===== src/rtl/io_pkg.sv =====
// Shared constants and types for the board-input conditioner and its CPU bus decoder.
package io_pkg;

  localparam int NUM_BTN_DEF = 4;
  localparam int SW_W_DEF    = 16;

  localparam int BTN_U = 0;
  localparam int BTN_D = 1;
  localparam int BTN_L = 2;
  localparam int BTN_R = 3;

  // Byte offsets within the I/O window, decoded by the CPU bus.
  localparam logic [7:0] IO_OFF_BTN_LEVEL = 8'h00;
  localparam logic [7:0] IO_OFF_SW        = 8'h04;
  localparam logic [7:0] IO_OFF_STICKY    = 8'h08;
  localparam logic [7:0] IO_OFF_STICKY_CLR = 8'h0C;

  typedef struct packed {
    logic level;
    logic press;
    logic rel;
    logic sticky;
  } btn_stat_t;

endpackage


===== src/rtl/debounce_chan.sv =====
// One button channel: 2-flop sync, debounce counter, edge pulses, sticky flag.
// Auto-repeat pulses are added when AUTO_REPEAT_EN is defined.
module debounce_chan
  import io_pkg::*;
#(
  parameter int DEBOUNCE_CYC  = 16,
  parameter int REPEAT_DELAY  = 64,
  parameter int REPEAT_PERIOD = 16
) (
  input  logic      clk,
  input  logic      reset,
  input  logic      raw,
  input  logic      clr,
  output btn_stat_t stat
);

  localparam int CW = $clog2(DEBOUNCE_CYC);

  if (DEBOUNCE_CYC < 2) begin : g_bad_debounce
    $error("debounce_chan: DEBOUNCE_CYC must be >= 2");
  end
  if (REPEAT_DELAY < 1 || REPEAT_PERIOD < 1) begin : g_bad_repeat
    $error("debounce_chan: REPEAT_DELAY and REPEAT_PERIOD must be >= 1");
  end

  logic          s1, s2, level, press, rel, sticky;
  logic [CW-1:0] cnt;
  logic          accept, rise, fall, rpt_fire, press_set;

  assign accept    = (s2 != level) && (cnt == CW'(DEBOUNCE_CYC - 1));
  assign rise      = accept & s2;
  assign fall      = accept & ~s2;
  assign press_set = rise | rpt_fire;

`ifdef AUTO_REPEAT_EN
  localparam int RMAX = (REPEAT_DELAY > REPEAT_PERIOD) ? REPEAT_DELAY : REPEAT_PERIOD;
  localparam int RW   = (RMAX > 1) ? $clog2(RMAX) : 1;

  logic [RW-1:0] rcnt;
  logic          rphase; // 0: waiting out the initial delay, 1: periodic

  assign rpt_fire = level & ~accept &
                    (rcnt == (rphase ? RW'(REPEAT_PERIOD - 1) : RW'(REPEAT_DELAY - 1)));

  always_ff @(posedge clk or posedge reset) begin
    if (reset) begin
      rcnt   <= '0;
      rphase <= 1'b0;
    end else if (!level || accept) begin
      rcnt   <= '0;
      rphase <= 1'b0;
    end else if (rpt_fire) begin
      rcnt   <= '0;
      rphase <= 1'b1;
    end else begin
      rcnt   <= rcnt + 1'b1;
    end
  end
`else
  assign rpt_fire = 1'b0;
`endif

  always_ff @(posedge clk or posedge reset) begin
    if (reset) begin
      s1     <= 1'b0;
      s2     <= 1'b0;
      cnt    <= '0;
      level  <= 1'b0;
      press  <= 1'b0;
      rel    <= 1'b0;
      sticky <= 1'b0;
    end else begin
      s1    <= raw;
      s2    <= s1;
      press <= press_set;
      rel   <= fall;
      // A press landing on the same edge as a clear must survive it.
      sticky <= press_set | (sticky & ~clr);
      if (s2 == level) begin
        cnt <= '0;
      end else if (accept) begin
        level <= s2;
        cnt   <= '0;
      end else begin
        cnt <= cnt + 1'b1;
      end
    end
  end

  assign stat = '{level: level, press: press, rel: rel, sticky: sticky};

endmodule


===== src/rtl/io_input_conditioner.sv =====
// Board-input front end: NUM_BTN debounced button channels plus synchronised switches.
// Optional auto-repeat on held buttons is enabled by defining AUTO_REPEAT_EN.
module io_input_conditioner
  import io_pkg::*;
#(
  parameter int NUM_BTN       = NUM_BTN_DEF,
  parameter int SW_W          = SW_W_DEF,
  parameter int DEBOUNCE_CYC  = 16,
  parameter int REPEAT_DELAY  = 64,
  parameter int REPEAT_PERIOD = 16
) (
  input  logic               clk,
  input  logic               reset,
  input  logic [NUM_BTN-1:0] btn_raw,
  input  logic [SW_W-1:0]    sw_raw,
  input  logic               clr_we,
  input  logic [NUM_BTN-1:0] clr_mask,
  output logic [NUM_BTN-1:0] btn_level,
  output logic [NUM_BTN-1:0] btn_press,
  output logic [NUM_BTN-1:0] btn_release,
  output logic [NUM_BTN-1:0] btn_sticky,
  output logic [SW_W-1:0]    sw_sync
);

  logic [SW_W-1:0] sw_s1;
  btn_stat_t       stat [NUM_BTN];

  for (genvar i = 0; i < NUM_BTN; i++) begin : g_btn
    debounce_chan #(
      .DEBOUNCE_CYC (DEBOUNCE_CYC),
      .REPEAT_DELAY (REPEAT_DELAY),
      .REPEAT_PERIOD(REPEAT_PERIOD)
    ) u_chan (
      .clk  (clk),
      .reset(reset),
      .raw  (btn_raw[i]),
      .clr  (clr_we & clr_mask[i]),
      .stat (stat[i])
    );
    assign btn_level[i]   = stat[i].level;
    assign btn_press[i]   = stat[i].press;
    assign btn_release[i] = stat[i].rel;
    assign btn_sticky[i]  = stat[i].sticky;
  end

  // Switches are level inputs read by software; synchronise only.
  always_ff @(posedge clk or posedge reset) begin
    if (reset) begin
      sw_s1   <= '0;
      sw_sync <= '0;
    end else begin
      sw_s1   <= sw_raw;
      sw_sync <= sw_s1;
    end
  end

endmodule


===== config.mk =====
export PLATFORM = ihp-sg13g2
export DESIGN_NAME = io_input_conditioner
export DESIGN_NICKNAME = d
export VERILOG_FILES = /design/src/rtl/io_pkg.sv /design/src/rtl/debounce_chan.sv /design/src/rtl/io_input_conditioner.sv
export SDC_FILE = /design/constraint.sdc
export NUM_CORES = 1
export LEC_CHECK = 0
export ABC_AREA = 1
export BUFFER_PORTS_ARGS = -buffer_cell sg13g2_buf_1
export CAP_MARGIN = 10
export CELL_PAD_IN_SITES_DETAIL_PLACEMENT = 1
export CELL_PAD_IN_SITES_GLOBAL_PLACEMENT = 1
export CORE_AREA = 18 18 143 146
export CTS_BUF_LIST = sg13g2_buf_8
export DETAILED_ROUTE_END_ITERATION = 10
export DIE_AREA = 0 0 161 164
export GPL_ROUTABILITY_DRIVEN = 0
export PLACE_DENSITY = 0.62
export REMOVE_ABC_BUFFERS = 1
export SETUP_SLACK_MARGIN = 0.1
export SLEW_MARGIN = 5
export SYNTH_ARGS = -nofsm -noshare
export SYNTH_HDL_FRONTEND = slang
export SYNTH_SLANG_ARGS = --single-unit

===== constraint.sdc =====
create_clock -name clk -period 1.7 [get_ports clk]
set_input_delay 0.17 -clock clk [delete_from_list [all_inputs] [get_ports clk]]
set_output_delay 0.17 -clock clk [all_outputs]
set_load 0.005 [all_outputs]

===== ihp-sg13g2_excerpts/config.mk =====
# Excerpt of ihp-sg13g2/config.mk
# The design's config.mk overrides what is set with ?=.
export DONT_USE_CELLS += \
sg13g2_lgcp_1 \
sg13g2_sighold \
sg13g2_slgcp_1 \
sg13g2_dfrbp_2
export CORE_MARGIN ?= 17.5
export PLACE_DENSITY ?= 0.65
export MIN_ROUTING_LAYER    ?= Metal2
export MAX_ROUTING_LAYER    ?= Metal5

===== ihp-sg13g2_excerpts/tech.lef =====
# Excerpt of ihp-sg13g2/lef/sg13g2_tech.lef
LAYER Metal2
  TYPE ROUTING ;
  DIRECTION VERTICAL ;
  PITCH 0.48 ;
  WIDTH 0.20 ;
END Metal2
LAYER Metal3
  TYPE ROUTING ;
  DIRECTION HORIZONTAL ;
  PITCH 0.42 ;
  WIDTH 0.20 ;
END Metal3
LAYER Metal4
  TYPE ROUTING ;
  DIRECTION VERTICAL ;
  PITCH 0.48 ;
  WIDTH 0.20 ;
END Metal4
LAYER Metal5
  TYPE ROUTING ;
  DIRECTION HORIZONTAL ;
  PITCH 0.42 ;
  WIDTH 0.20 ;
END Metal5
# Excerpt of ihp-sg13g2/lef/sg13g2_stdcell.lef
SITE CoreSite
  CLASS CORE ;
  SIZE 0.48 BY 3.78 ;
END CoreSite

===== ihp-sg13g2_excerpts/setRC.tcl =====
# Excerpt of ihp-sg13g2/setRC.tcl
# kohm/um and pF/um, for estimates until the routed wires are extracted.
set_layer_rc -layer Metal2 -resistance 2.53519E-03 -capacitance 1.69121E-04
set_layer_rc -layer Metal3 -resistance 1.54329E-03 -capacitance 1.82832E-04
set_layer_rc -layer Metal4 -resistance 6.31424E-04 -capacitance 1.66454E-04
set_layer_rc -layer Metal5 -resistance 6.84051E-04 -capacitance 8.57431E-05
set_wire_rc -signal -resistance 2.07259E-03 -capacitance 1.73072E-04
set_wire_rc -clock -resistance 2.48603E-03 -capacitance 1.44812E-04

===== ihp-sg13g2_excerpts/cells.lib =====
/* Parts of the Liberty data used for synthesis and timing (excerpt, values as in the source). It
   holds, for a selection of cell families, the type with the most total area after synthesis. It
   also covers part of the worst setup path after synthesis. Some of that path's arcs have their
   delay table, with only the index points near the path's slews and loads. Other cells, attributes
   and tables are omitted. */
/* ihp-sg13g2/lib/sg13g2_stdcell_typ_1p20V_25C.lib */
library (sg13g2_stdcell_typ_1p20V_25C) {
  delay_model : table_lookup;
  capacitive_load_unit (1,pf);
  leakage_power_unit : "1pW";
  time_unit : "1ns";
  voltage_unit : "1V";
  input_threshold_pct_fall : 50;
  input_threshold_pct_rise : 50;
  nom_temperature : 25;
  nom_voltage : 1.2;
  output_threshold_pct_fall : 50;
  output_threshold_pct_rise : 50;
  slew_lower_threshold_pct_fall : 20;
  slew_lower_threshold_pct_rise : 20;
  slew_upper_threshold_pct_fall : 80;
  slew_upper_threshold_pct_rise : 80;
  operating_conditions (sg13g2_stdcell_typ_1p20V_25C) {
    process : 1;
    temperature : 25;
    voltage : 1.2;
  }
  lu_table_template (TIMING_DELAY_7x7ds1) {
    variable_1 : input_net_transition;
    variable_2 : total_output_net_capacitance;
  }
  cell (sg13g2_buf_1) {
    area : 7.2576;
    cell_leakage_power : 110.317;
    pin (X) {
      direction : "output";
      function : "A";
    }
    pin (A) {
      direction : "input";
      capacitance : 0.00226339;
      rise_capacitance : 0.00229273;
      fall_capacitance : 0.00223405;
    }
  }
  cell (sg13g2_dfrbpq_1) {
    area : 48.9888;
    cell_leakage_power : 510.516;
    pin (Q) {
      direction : "output";
      function : "IQ";
      timing () {
        related_pin : "CLK";
        timing_sense : non_unate;
        timing_type : rising_edge;
        cell_rise (TIMING_DELAY_7x7ds1) {
          index_1 ("0.0186, 0.0966");
          index_2 ("0.001, 0.0234");
          values ( \
            "0.156312, 0.221556", \
            "0.193883, 0.259702" \
          );
        }
      }
    }
    pin (CLK) {
      direction : "input";
      capacitance : 0.00276968;
      rise_capacitance : 0.00296935;
      fall_capacitance : 0.00253673;
    }
    pin (D) {
      direction : "input";
      capacitance : 0.00141962;
      rise_capacitance : 0.00140953;
      fall_capacitance : 0.00142972;
    }
    pin (RESET_B) {
      direction : "input";
      capacitance : 0.00508666;
      rise_capacitance : 0.00509659;
      fall_capacitance : 0.00507838;
    }
    ff (IQ,IQN) {
      clear : "RESET_B'";
      clocked_on : "CLK";
      next_state : "D";
    }
  }
  cell (sg13g2_inv_1) {
    area : 5.4432;
    cell_leakage_power : 63.0032;
    pin (Y) {
      direction : "output";
      function : "!(A)";
    }
    pin (A) {
      direction : "input";
      capacitance : 0.00286745;
      rise_capacitance : 0.0029192;
      fall_capacitance : 0.00281571;
    }
  }
  cell (sg13g2_nand2_1) {
    area : 7.2576;
    cell_leakage_power : 81.2456;
    pin (Y) {
      direction : "output";
      function : "!(A*B)";
      timing () {
        related_pin : "A";
        timing_sense : negative_unate;
        timing_type : combinational;
        cell_fall (TIMING_DELAY_7x7ds1) {
          index_1 ("0.0186, 0.0966");
          index_2 ("0.001, 0.0234");
          values ( \
            "0.0301493, 0.124142", \
            "0.0529312, 0.165599" \
          );
        }
      }
    }
    pin (A) {
      direction : "input";
      capacitance : 0.00288593;
      rise_capacitance : 0.00292764;
      fall_capacitance : 0.00284422;
    }
    pin (B) {
      direction : "input";
      capacitance : 0.00297812;
      rise_capacitance : 0.00309603;
      fall_capacitance : 0.0028602;
    }
  }
  cell (sg13g2_nand2_2) {
    area : 10.8864;
    pin (Y) {
      direction : "output";
      function : "!(A*B)";
      timing () {
        related_pin : "A";
        timing_sense : negative_unate;
        timing_type : combinational;
        cell_rise (TIMING_DELAY_7x7ds1) {
          index_1 ("0.0186, 0.0966, 0.174");
          index_2 ("0.001, 0.0468");
          values ( \
            "0.0204448, 0.0866931", \
            "0.0389719, 0.129352", \
            "0.0479238, 0.162963" \
          );
        }
        cell_fall (TIMING_DELAY_7x7ds1) {
          index_1 ("0.0186, 0.0966");
          index_2 ("0.001, 0.0468, 0.078");
          values ( \
            "0.027759, 0.128487, 0.194985", \
            "0.0486642, 0.169885, 0.237191" \
          );
        }
      }
    }
    pin (A) {
      direction : "input";
      capacitance : 0.00559162;
      rise_capacitance : 0.00568422;
      fall_capacitance : 0.00549903;
    }
    pin (B) {
      direction : "input";
      capacitance : 0.00571313;
      rise_capacitance : 0.00595231;
      fall_capacitance : 0.00547395;
    }
  }
  cell (sg13g2_nor2_1) {
    area : 7.2576;
    cell_leakage_power : 82.9235;
    pin (Y) {
      direction : "output";
      function : "!(A+B)";
    }
    pin (A) {
      direction : "input";
      capacitance : 0.00304068;
      rise_capacitance : 0.00301218;
      fall_capacitance : 0.00306918;
    }
    pin (B) {
      direction : "input";
      capacitance : 0.00291906;
      rise_capacitance : 0.00299277;
      fall_capacitance : 0.00284534;
    }
  }
  cell (sg13g2_nor2b_2) {
    area : 12.7008;
    pin (Y) {
      direction : "output";
      function : "!(A+!B_N)";
      timing () {
        related_pin : "A";
        timing_sense : negative_unate;
        timing_type : combinational;
        cell_rise (TIMING_DELAY_7x7ds1) {
          index_1 ("0.0186, 0.0966");
          index_2 ("0.001, 0.0468");
          values ( \
            "0.0307219, 0.166918", \
            "0.0513053, 0.202243" \
          );
        }
      }
    }
    pin (A) {
      direction : "input";
      capacitance : 0.00567165;
      rise_capacitance : 0.00582798;
      fall_capacitance : 0.00551533;
    }
    pin (B_N) {
      direction : "input";
      capacitance : 0.00268047;
      rise_capacitance : 0.00272502;
      fall_capacitance : 0.00263592;
    }
  }
}

# Cells and area after synthesis, for the excerpt's cell types
# synth_cell_usage
lib_cell,n,area_um2
dfrbpq_1,72,3527.2
nand2_1,20,145.2
inv_1,22,119.8
buf_1,16,116.1
nor2_1,15,108.9
nand2_2,7,76.2
nor2b_2,4,50.8
other types (8),41,406.4
all cells,197,4550.5

# Cell delays on the worst setup path before layout
# Ideal clock, no wire load.
# synth_launch
path_type,register -> register
launch_clock_arrival_ns,0.0000
# synth_path_arcs
lib_cell,pins,edges,in_slew_ns,output_load_pF,arc_delay_ns
dfrbpq_1,CLK -> Q,rise -> rise,0.0000,0.0146,0.1870
nand2_2,A -> Y,rise -> fall,0.0694,0.0083,0.0596
nor2b_2,A -> Y,fall -> rise,0.0459,0.0145,0.0796
nand2_2,A -> Y,rise -> fall,0.0809,0.0137,0.0770
nand2_2,A -> Y,fall -> rise,0.0623,0.0029,0.0342
nand2_1,A -> Y,rise -> fall,0.0285,0.0014,0.0349
# synth_capture
t_arrival_ns,0.4723
required_ns,1.5811
setup_slack_ns,1.1088

==> results.sh <==
export IMPL_status="finished with violations"
export IMPL_violations="max-fanout violations"
export IMPL_slew_viol_final=0
export IMPL_drt_initial_drc_count=46
export IMPL_die_area_um2=26400
export IMPL_finalPower_uw=3610
export IMPL_comb_power_share_pct=2.2
export IMPL_end_kind="async pin"
export IMPL_path_cells="buf_1 > inv_1 > buf_1 > buf_1"
export IMPL_syn_area_um2=4550
export IMPL_initial_core_util_pct=29.3
export IMPL_ys_types=15
export IMPL_leakagePower_uw=0.640
export IMPL_grt_overflow=0
export IMPL_clk_path_buf_depth=2
export IMPL_grt_pass1_wl_um=11500
export IMPL_intPower_uw=3100
export IMPL_required_ns=1.74
export IMPL_yosys_warnings=1
export IMPL_first_pass_iters=3
export IMPL_grt_max_degree=17
export IMPL_taps=0
export IMPL_cp_common_cell="buf_1"
export IMPL_cp_arrival_ns=0.82
export IMPL_cts_hold_buf=0
export IMPL_antenna_cells=0
export IMPL_dp_hpwl_um=5510
export IMPL_tns_ns=0
export IMPL_cts_buffers=17
export IMPL_io_pin_count=59
export IMPL_ctsResizeCount=0
export IMPL_slew_headroom_pct=91.0
export IMPL_hold_viol_final=0
export IMPL_clock_latency_ns=0.22
export IMPL_syn_instance_count=197
export IMPL_crit_buf_inv=4
export IMPL_die_y_um=164
export IMPL_wl_per_cell_um=25.7
export IMPL_portBuffers=58
export IMPL_p_sw_uw=503
export IMPL_synth_area_per_cell_um2=23.1
export IMPL_rsz0062_at_grt="false"
export IMPL_skew_ns=0.00255
export IMPL_path_max_fanout=8
export IMPL_worst_pin_slew_ns=0.227
export IMPL_root_buffer="buf_8"
export IMPL_rows=33
export IMPL_syn_to_final_growth_pct=18.3
export IMPL_drtAntennaViolNets=0
export IMPL_cts_htree_levels=4
export IMPL_start_kind="primary input"
export IMPL_cpPeakStageDelay_ns=0.24
export IMPL_coreArea_um2=15500
export IMPL_n_fill_cell=1060
export IMPL_drc=0
export IMPL_grt_usage_pct=4.04
export IMPL_power_density_nw_per_um2=670
export IMPL_clockPowerShare_pct=32.7
export IMPL_cap_violations=0
export IMPL_grt_pass1_vias=1641
export IMPL_setup_violations_final=0
export IMPL_yosysSeqAreaShare_pct=77.5
export IMPL_postCtsSetupBuffers=0
export IMPL_dieWidth_um=161
export IMPL_p_seq_share_pct=65.1
export IMPL_critical_path_slowest_cell="buf_1"
export IMPL_path_class="in2async"
export IMPL_swShare_pct=14.0
export IMPL_ys_seq_elements=72
export IMPL_antenna_found_initial=0
export IMPL_vias=1425
export IMPL_fin_hold_ws_ns=0.0281
export IMPL_vdd_drop_max_mv=4.14
export IMPL_drt_total_wl_um=7050
export IMPL_drive_above_1_share_pct=12.4
export IMPL_cts_tree="built"
export IMPL_drv_fanout=1
export IMPL_vias_per_cell=5.18
export IMPL_path_delay_family="buffers and inverters"
export IMPL_final_min_clock_period_ns=0.782
export IMPL_nets=296
export IMPL_min_period_over_period_pct=46.0
export IMPL_fmax_ghz=1.28
export IMPL_clk_pin_slew_worst_paths_ns=0.03
export IMPL_hold_path_class="in2reg"
export IMPL_clock_sinks=72
-- Yosys cell counts --
cell type	number	area share, %
dfrbpq_1	72	78
inv_1	22	2.6
nand2_1	20	3.2
buf_1	16	2.6
nor2_1	15	2.4
nor3_1	11	2.2
nand3_1	9	1.8
nand2_2	7	1.7
nor2b_1	5	1.0
nand2b_1	4	0.80
nor2b_2	4	1.1
o21ai_1	4	0.80
xnor2_1	4	1.3
nor2_2	3	0.72
nor3_2	1	0.36
-- power groups by stage --
| stage | combinational [uW] | sequential [uW] | clock [uW] |
|---|---|---|---|
| 3_3_place_gp | 81.2 | 2370 | 0 |
| 2_1_floorplan | 40.5 | 2370 | 0 |
| 6_report | 79.9 | 2350 | 1180 |
| 3_5_place_dp | 82.9 | 2370 | 0 |
| 4_1_cts | 83.6 | 2350 | 1210 |
| 5_1_grt | 92.0 | 2350 | 1290 |
-- logic make-up after synthesis --
logic type             count (synthesis)  synth area share (%)
AO/OA/AOI/OAI                          4                 0.797
buffers and inverters                 38                  5.18
AND/OR/NAND/NOR                       79                  15.2
XOR/XNOR                               4                  1.28
flip-flops                            72                  77.5
-- state kept, by name, summed over array words and instances (netlist names) --
name	cells
g_btn.u_chan.cnt	16
sw_s1	16
sw_sync	16
g_btn.u_chan.level	4
g_btn.u_chan.press	4
g_btn.u_chan.rel	4
g_btn.u_chan.s1	4
g_btn.u_chan.s2	4
g_btn.u_chan.sticky	4
-- per-layer routing --
metal   GRT usage, %  wire (um)  vias to the layer above
Metal2          11.2       4280                      618
Metal4             0          3                        0
Metal5             0          0                        -
Metal3          5.73       2770                        2
Metal1             -          -                      805
-- worst paths after layout --
kind                       cells after the start                         startpoint                          endpoint  slack [ns]
max                                            4                              reset                sw_s1[2]$_DFF_PP0_        0.92
max reg2reg                                    4   g_btn[1].u_chan.cnt[0]$_DFF_PP0_  g_btn[1].u_chan.sticky$_DFF_PP0_        0.99
max in group clk                               1  g_btn[1].u_chan.level$_DFFE_PP0P_                      btn_level[1]        0.97
min in group asynchronous                      2                              reset                sw_s1[7]$_DFF_PP0_        0.30
min reg2reg                                    0                sw_s1[10]$_DFF_PP0_             sw_sync[10]$_DFF_PP0_        0.19
min                                            1                          sw_raw[8]                sw_s1[8]$_DFF_PP0_        0.03
-- layout make-up --
cell class,count,area [um^2],area share [%]
Clock buffer,17,401,7.45
Clock inverter,8,43.5,0.809
Inverter,22,120,2.22
Multi-Input combinational cell,87,787,14.6
Sequential cell,72,3530,65.5
Timing Repair Buffer,69,504,9.37
-- worst reg2reg max path: stages, from the launching register on --
cell	delay [ns]
dfrbpq_1	0.22
nand2_2	0.07
nor2b_2	0.09
nand3_1	0.16
nand2_1	0.06
-- through the flow --
step                instances  worst slack (ns)  area (um^2)  utilization, %
detailed placement        250             0.680         4940            31.8
global route              275             0.872         5380            34.7
finish                    275             0.918         5380            34.7
global placement          250             0.705         4940            31.8
CTS                       275             0.917         5380            34.7
floorplan                 181            0.0677         4430               -
-- layout by cell type (no fill, tap or decap) --
cell / instances
nand3_1: 9
nor2b_2: 4
xnor2_1: 4
nand2b_1: 4
dfrbpq_1: 72
buf_8: 17
inv_1: 30
nor3_2: 1
buf_2: 2
buf_1: 67
nor2_1: 15
o21ai_1: 4
nand2_1: 20
nor2b_1: 5
nand2_2: 7
nor2_2: 3
nor3_1: 11
Power figures use the tool's default switching activity.
